<file path="src/rtl/regfile_pkg.sv">
// regfile_pkg: shared widths, register count and types for the register file
package regfile_pkg;
   localparam int DATA_W = 32;
   localparam int ADDR_W = 5;
   localparam int NUM_REGS = 2 ** ADDR_W;
   typedef logic [ADDR_W-1:0] reg_addr_t;
   typedef logic [DATA_W-1:0] reg_data_t;
   localparam reg_addr_t ZERO_REG = 5'd0;
endpackage

</file>
<file path="src/rtl/register_file_if.sv">
// register_file_if: write port and two read ports of the register file
interface register_file_if;
   import regfile_pkg::*;
   logic      wr_en;
   reg_addr_t wr_addr;
   reg_data_t wr_data;
   reg_addr_t rd_addrA;
   reg_addr_t rd_addrB;
   reg_data_t rd_dataA;
   reg_data_t rd_dataB;
   modport master (
      output wr_en, wr_addr, wr_data, rd_addrA, rd_addrB,
      input  rd_dataA, rd_dataB
   );
   modport slave (
      input  wr_en, wr_addr, wr_data, rd_addrA, rd_addrB,
      output rd_dataA, rd_dataB
   );
endinterface

</file>
<file path="src/rtl/regfile_read_port.sv">
// regfile_read_port: combinational read mux with r0 forced to zero; REGFILE_BYPASS_EN adds write forwarding
module regfile_read_port
   import regfile_pkg::*;
(
   input  reg_addr_t rd_addr,
   input  reg_data_t regs [NUM_REGS],
`ifdef REGFILE_BYPASS_EN
   input  logic      wr_en,
   input  reg_addr_t wr_addr,
   input  reg_data_t wr_data,
`endif
   output reg_data_t rd_data
);
   // select stored word, r0 always reads zero, optional same-cycle forwarding of the pending write
   always_comb begin
`ifdef REGFILE_BYPASS_EN
      rd_data = (rd_addr == ZERO_REG) ? '0 :
                (wr_en && rd_addr == wr_addr) ? wr_data : regs[rd_addr];
`else
      rd_data = (rd_addr == ZERO_REG) ? '0 : regs[rd_addr];
`endif
   end
endmodule

</file>
<file path="src/rtl/register_file.sv">
// register_file: 32x32 storage, one synchronous write port, two combinational read ports; optional REGFILE_BYPASS_EN
module register_file
   import regfile_pkg::*;
(
   register_file_if.slave bus,
   input logic            elk,
   input logic            nrst
);
   reg_data_t regs_q [NUM_REGS];
   reg_data_t regs_d [NUM_REGS];
   // next storage contents: apply the write unless it targets r0
   always_comb begin
      regs_d = regs_q;
      if (bus.wr_en && bus.wr_addr != ZERO_REG) regs_d[bus.wr_addr] = bus.wr_data;
   end
   // storage flops, cleared immediately whenever nrst is low
   always_ff @(posedge elk or negedge nrst) begin
      if (!nrst) regs_q <= '{default: '0};
      else regs_q <= regs_d;
   end
   regfile_read_port u_port_a (
      .rd_addr (bus.rd_addrA),
      .regs    (regs_q),
`ifdef REGFILE_BYPASS_EN
      .wr_en   (bus.wr_en),
      .wr_addr (bus.wr_addr),
      .wr_data (bus.wr_data),
`endif
      .rd_data (bus.rd_dataA)
   );
   regfile_read_port u_port_b (
      .rd_addr (bus.rd_addrB),
      .regs    (regs_q),
`ifdef REGFILE_BYPASS_EN
      .wr_en   (bus.wr_en),
      .wr_addr (bus.wr_addr),
      .wr_data (bus.wr_data),
`endif
      .rd_data (bus.rd_dataB)
   );
endmodule

</file>
<file path="src/flat_wrapper.sv">
// flat-port wrapper written by rule: the top's interface ports become plain ports
module register_file_flat import regfile_pkg::*;
  (elk, nrst, bus_wr_en, bus_wr_addr, bus_wr_data, bus_rd_addrA, bus_rd_addrB, bus_rd_dataA, bus_rd_dataB);
  register_file_if bus_i ();
  input logic elk;
  input logic nrst;
  input wire logic [$bits(bus_i.wr_en)-1:0] bus_wr_en;
  input wire logic [$bits(bus_i.wr_addr)-1:0] bus_wr_addr;
  input wire logic [$bits(bus_i.wr_data)-1:0] bus_wr_data;
  input wire logic [$bits(bus_i.rd_addrA)-1:0] bus_rd_addrA;
  input wire logic [$bits(bus_i.rd_addrB)-1:0] bus_rd_addrB;
  output wire logic [$bits(bus_i.rd_dataA)-1:0] bus_rd_dataA;
  output wire logic [$bits(bus_i.rd_dataB)-1:0] bus_rd_dataB;
  assign bus_i.wr_en = bus_wr_en;
  assign bus_i.wr_addr = bus_wr_addr;
  assign bus_i.wr_data = bus_wr_data;
  assign bus_i.rd_addrA = bus_rd_addrA;
  assign bus_i.rd_addrB = bus_rd_addrB;
  assign bus_rd_dataA = bus_i.rd_dataA;
  assign bus_rd_dataB = bus_i.rd_dataB;
  register_file u_core (.bus(bus_i), .elk(elk), .nrst(nrst));
endmodule
</file>
<file path="config.mk">
export PLATFORM = ihp-sg13g2
export DESIGN_NAME = register_file_flat
export DESIGN_NICKNAME = d
export VERILOG_FILES = /design/src/rtl/regfile_pkg.sv /design/src/rtl/register_file_if.sv /design/src/rtl/regfile_read_port.sv /design/src/rtl/register_file.sv /design/src/flat_wrapper.sv
export SDC_FILE = /design/constraint.sdc
export NUM_CORES = 2
export LEC_CHECK = 0
export ABC_AREA = 1
export BUFFER_PORTS_ARGS = -buffer_cell sg13g2_buf_2
export CORE_UTILIZATION = 40
export CTS_BUF_LIST = sg13g2_buf_16
export CTS_CLUSTER_SIZE = 5
export DETAILED_ROUTE_END_ITERATION = 8
export PLACE_DENSITY_LB_ADDON = 0.3
export SLEW_MARGIN = 20
export SYNTH_ARGS = -nofsm -noshare
export SYNTH_HDL_FRONTEND = slang
export SYNTH_SLANG_ARGS = --single-unit
</file>
<file path="constraint.sdc">
create_clock -name elk -period 1.7 [get_ports elk]
set_input_delay 0.34 -clock elk [delete_from_list [all_inputs] [get_ports elk]]
set_output_delay 0.34 -clock elk [all_outputs]
set_load 0.05 [all_outputs]
</file>
==> reports/results.md <==
| Step | Result | Reported |
| --- | --- | --- |
| sta | Final setup violation count | 63 |
| sta | Normalized max-slew margin | 0.834 |
| synthesis | Primary flip-flop cell chosen by synthesis mapping | sg13g2_dfrbpq_1 |
| drt | Drt drc | 0 |
| run status | Result of the run | complete, but fails checks |
| worst setup path | Register-to-register setup slack | 1170 ps |
| sta | Crit share post-route | 1.13 |
| floorplanning | # Taps | 0 |
| cells and area | Top reg by flops | u_core.regs_q |
| sta | Number of max-slew violations in the final report | 0 |
| synthesis | Cells after Synth | 8052 |
| worst setup path | Max FO, Critical Path | 8 |
| worst setup path | Arrival @ worst endpoint | 1580 ps |
| sta | Final hold violation count | 0 |
| drt | Detail-routed net length per standard cell | 38.4 um |
| drt | Via count | 65091 |
| synthesis | Cell variety after synth | 29 |
| synthesis | Area fraction of the dominant cell type after synthesis | 0.434 |
| floorplanning | Total number of placement rows | 139 |
| placement | Post-place setup slack | -697 ps |
| worst hold path | Hold Path Depth | 3 |
| worst setup path | FF-to-FF End | u_core.regs_q[97] |
| clock tree | CTS tree | built |
| synthesis | Share of synthesized cell area in and, or, nand and nor gates | 0.265 |
| placement | Port-buffer cells | 113 |
| sta | Post-layout min period | 1920 ps |
| sta | Final worst clock skew | 0 ps |
| power and ir drop | IR Drop Worst-Case VDD | 40.2 mV |
| cells and area | Regs by FF count | u_core.regs_q: 992 flops |
| floorplanning | Io pins | 114 |
| cells and area | Flip-flop count of the largest register, all copies and words added | 992 |
| global routing | Number of global-route vias before repair | 60472 |
| drt | Antenna Violating Nets Remaining | 0 |
| sta | Worst hold-check slack | 124 ps |
| cells and area | Growth of design area from synthesis to finish | 26.4% |
| cells and area | Post-layout net count | 9523 |
| drt | Ratio of routed vias to standard cells | 6.86 |
| worst hold path | Path class of the lowest-slack min-delay path | in -> reg |
| synthesis | Xor and xnor area share after synthesis | 0 |
| drt | First-iteration detailed-routing DRC count | 5934 |
| clock tree | Clock latency on the worst-skew pair | 430 ps |
| floorplanning | Die boundary height | 564 um |
| cells and area | Share of final-layout standard cells stronger than drive strength 1 | 0.210 |
| flow run | Number of maximum-capacitance violations | 0 |
| placement | Half-perimeter wire length after detailed placement | 280000 um |
| floorplanning | Die Wd | 564 um |
| synthesis | Complex-gate fraction of the synthesized area | 0.156 |
| power and ir drop | Power per unit of standard cell area | 590 mW/mm2 |
| clock tree | Clock transition at the register clock pins on the worst setup and hold paths after CTS | 20 ps |
| synthesis | Cell Area, Synth | 0.112 mm2 |
| global routing | Antenna violations before repair | 12 |
| worst setup path | Kind of launch point of the worst setup path | primary input |
| synthesis | Mux contribution to synthesized area | 0 |
| sta | Setup slack after layout | -225 ps |
| synthesis | Synth cell count leaders | sg13g2_nand2_1, sg13g2_o21ai_1, sg13g2_dfrbpq_1, sg13g2_nand3_1, sg13g2_inv_1 |
| sta | Worst-Margin Slew | 416 ps |
| global routing | First-pass GRT wire length | 510000 um |
| worst hold path | Hold Path Origin | bus_wr_data[23] |
| synthesis | Synth warn | 1 |
| worst setup path | Worst-case reg-to-reg path depth | 3 |
| floorplanning | Starting Density | 0.403 |
| global routing | Maximum number of pins on one net before global-route repair | 17 |
| worst setup path | Endpoint required time on the critical path | 1360 ps |
| clock tree | Buffers from clock root to sink, at most | 4 |
| worst setup path | RR Startpoint | u_core.regs_q[97] |
| synthesis | Number of synthesized register bits | 992 |
| global routing | Total routing usage reported by global routing | 0.142 |
| synthesis | Combinational family with the most area after synthesis | simple AND/OR/NAND/NOR gates |
| synthesis | Sequential element share of the synthesized area | 0.434 |
| cells and area | Filler cells | 15722 |
| sta | RSZ-0062 raised after global routing | true |
| placement | Weighted congestion reported at the end of routability-driven placement | 0.553 |
| worst hold path | End of the worst hold path | u_core.regs_q[247] |
| worst setup path | Element type at the critical path end | primary output |
| run status | Violations in the final reports | fanout limit, setup timing |
| floorplanning | Core Box Area | 0.278 mm2 |
| sta | Max-fanout violation count | 3 |
| sta | Achievable clock frequency | 520 MHz |
| drt | Wire length reported by the detailed router | 364000 um |
| clock tree | Number of sinks handled by clock tree synthesis | 992 |
| synthesis | Most area-hungry cell type in the Yosys netlist | sg13g2_dfrbpq_1 |
| global routing | Remaining Overflow, GRT | 0 |
| synthesis | Leading cell types by total area after synthesis | sg13g2_dfrbpq_1, sg13g2_nand2_1, sg13g2_o21ai_1 |
| synthesis | Mean post-synth cell area | 13.9 um2 |
| drt | Number of detailed-routing iterations run before antenna repair | 5 |
| synthesis | Most frequently used cell type in the post-synthesis netlist | sg13g2_nand2_1 |
| floorplanning | Area of the die | 0.318 mm2 |
| power and ir drop | LEAKAGE | 9.75 uW |
| clock tree | Clock tree root driver cell | sg13g2_buf_16 |
| clock tree | Number of levels in the clock H-tree | 5 |
| clock tree | Number of clock buffers inserted by TritonCTS | 248 |
| synthesis | Net count after synthesis | 8102 |
| worst setup path | Worst setup path class | in -> out |
==> kinds of logic (layout without fill, tap and decap cells) <==
logic type      after synthesis  in the layout
compound gates             1907           1907
buf+inv                    1364           2791
flops                       992            992
other cells                   0             12
simple gates               3789           3789
==> timing repair <==
action                                  in CTS  in global routing
resized for setup                          654                545
hold buffers                                 2                 12
cloned                                       0                  0
setup buffers                               70                 71
endpoints found under the setup margin      64                 64
hold endpoints to repair                     2                 53
pin swaps                                  168                327
==> cell usage in the layout (no fill, tap or decap), types with 9 or more instances in the layout <==
cell,Yosys,layout
sg13g2_dlygate4sd3_1,0,14
sg13g2_buf_8,330,431
sg13g2_buf_4,167,167
sg13g2_dfrbpq_2,0,96
sg13g2_inv_1,616,507
sg13g2_nor2_2,11,88
sg13g2_inv_2,15,107
sg13g2_nor2_1,330,253
sg13g2_nand2b_1,174,174
sg13g2_nand2_1,2331,2133
sg13g2_buf_1,82,787
sg13g2_o21ai_1,1273,1273
sg13g2_nand3_1,802,802
sg13g2_dfrbpq_1,992,896
sg13g2_inv_4,5,16
sg13g2_nor2b_2,2,21
sg13g2_a21oi_2,0,79
sg13g2_a21oi_1,562,483
sg13g2_buf_16,14,402
sg13g2_nor2b_1,62,43
sg13g2_nand3b_1,9,9
sg13g2_nand2_2,4,202
sg13g2_nor3_2,4,22
sg13g2_nor3_1,49,31
sg13g2_buf_2,135,353
sg13g2_a22oi_1,67,67
sg13g2_antennanp,0,12
==> power breakdown <==
| part | switching [uW] | internal, uW |
|---|---|---|
| registers | 2080 | 37700 |
| logic | 7140 | 5520 |
| clock network | 9250 | 21800 |
| total | 18500 | 64900 |
==> layer usage <==
| metal | vias to the layer above | track usage | wire length [um] |
|---|---|---|---|
| Metal3 | 3992 | 0.232 | 162000 |
| Metal2 | 31112 | 0.332 | 165000 |
| Metal4 | 116 | 0.0157 | 36100 |
| Metal5 | - | 0 | 979 |
| Metal1 | 29871 | - | - |
==> through the flow <==
stage                     cells  power (uW)  setup TNS [ps]  area (um2)   util
after floorplan            8052       46100               0      112000      -
after detailed placement   9092       50500          -25800      121000  0.435
final                      9491       83400           -7300      141000  0.509
after global placement     9089       50200          -25240      121000  0.435
after global routing       9481       85700          -17770      141000  0.509
after CTS                  9407       82100          -10010      137000  0.495
==> worst max-delay path by stage <==
| stage | to | cells after the start | slack (ps) | start |
|---|---|---|---|---|
| 2_1_floorplan | bus_rd_dataB[12] | 12 | 3 | bus_rd_addrB[0] |
| 3_3_place_gp | bus_rd_dataA[5] | 14 | -700 | bus_rd_addrA[0] |
| 3_5_place_dp | bus_rd_dataA[5] | 14 | -700 | bus_rd_addrA[0] |
| 4_1_cts | bus_rd_dataA[5] | 9 | -230 | u_core.regs_q[613] |
| 5_1_grt | bus_rd_dataB[7] | 9 | -490 | u_core.regs_q[583] |
| 6_report | bus_rd_dataA[30] | 15 | -220 | bus_rd_addrA[2] |
==> critical path, stage by stage <==
cell	delay [ps]
sg13g2_buf_16	70
sg13g2_inv_16	40
sg13g2_nor2_2	100
sg13g2_buf_8	130
sg13g2_buf_8	90
sg13g2_buf_16	80
sg13g2_buf_16	70
sg13g2_buf_8	60
sg13g2_nand2b_1	50
sg13g2_nand3_1	70
sg13g2_nand3_1	110
sg13g2_nand3_1	80
sg13g2_nand2_2	80
sg13g2_buf_8	90
sg13g2_buf_16	80
==> layout make-up <==
class | count | area (um2) | share of cell area
diodes | 12 | 65.3 | 0.000462
clock buffers | 255 | 11600 | 0.0818
clock inverters | 1 | 10.9 | 0.0000770
inverters | 636 | 3890 | 0.0275
multi-input cells | 5696 | 48800 | 0.345
flip-flops and latches | 992 | 48800 | 0.345
repair buffers | 1899 | 28400 | 0.201
Note: power is estimated with default switching activity, not from simulation.
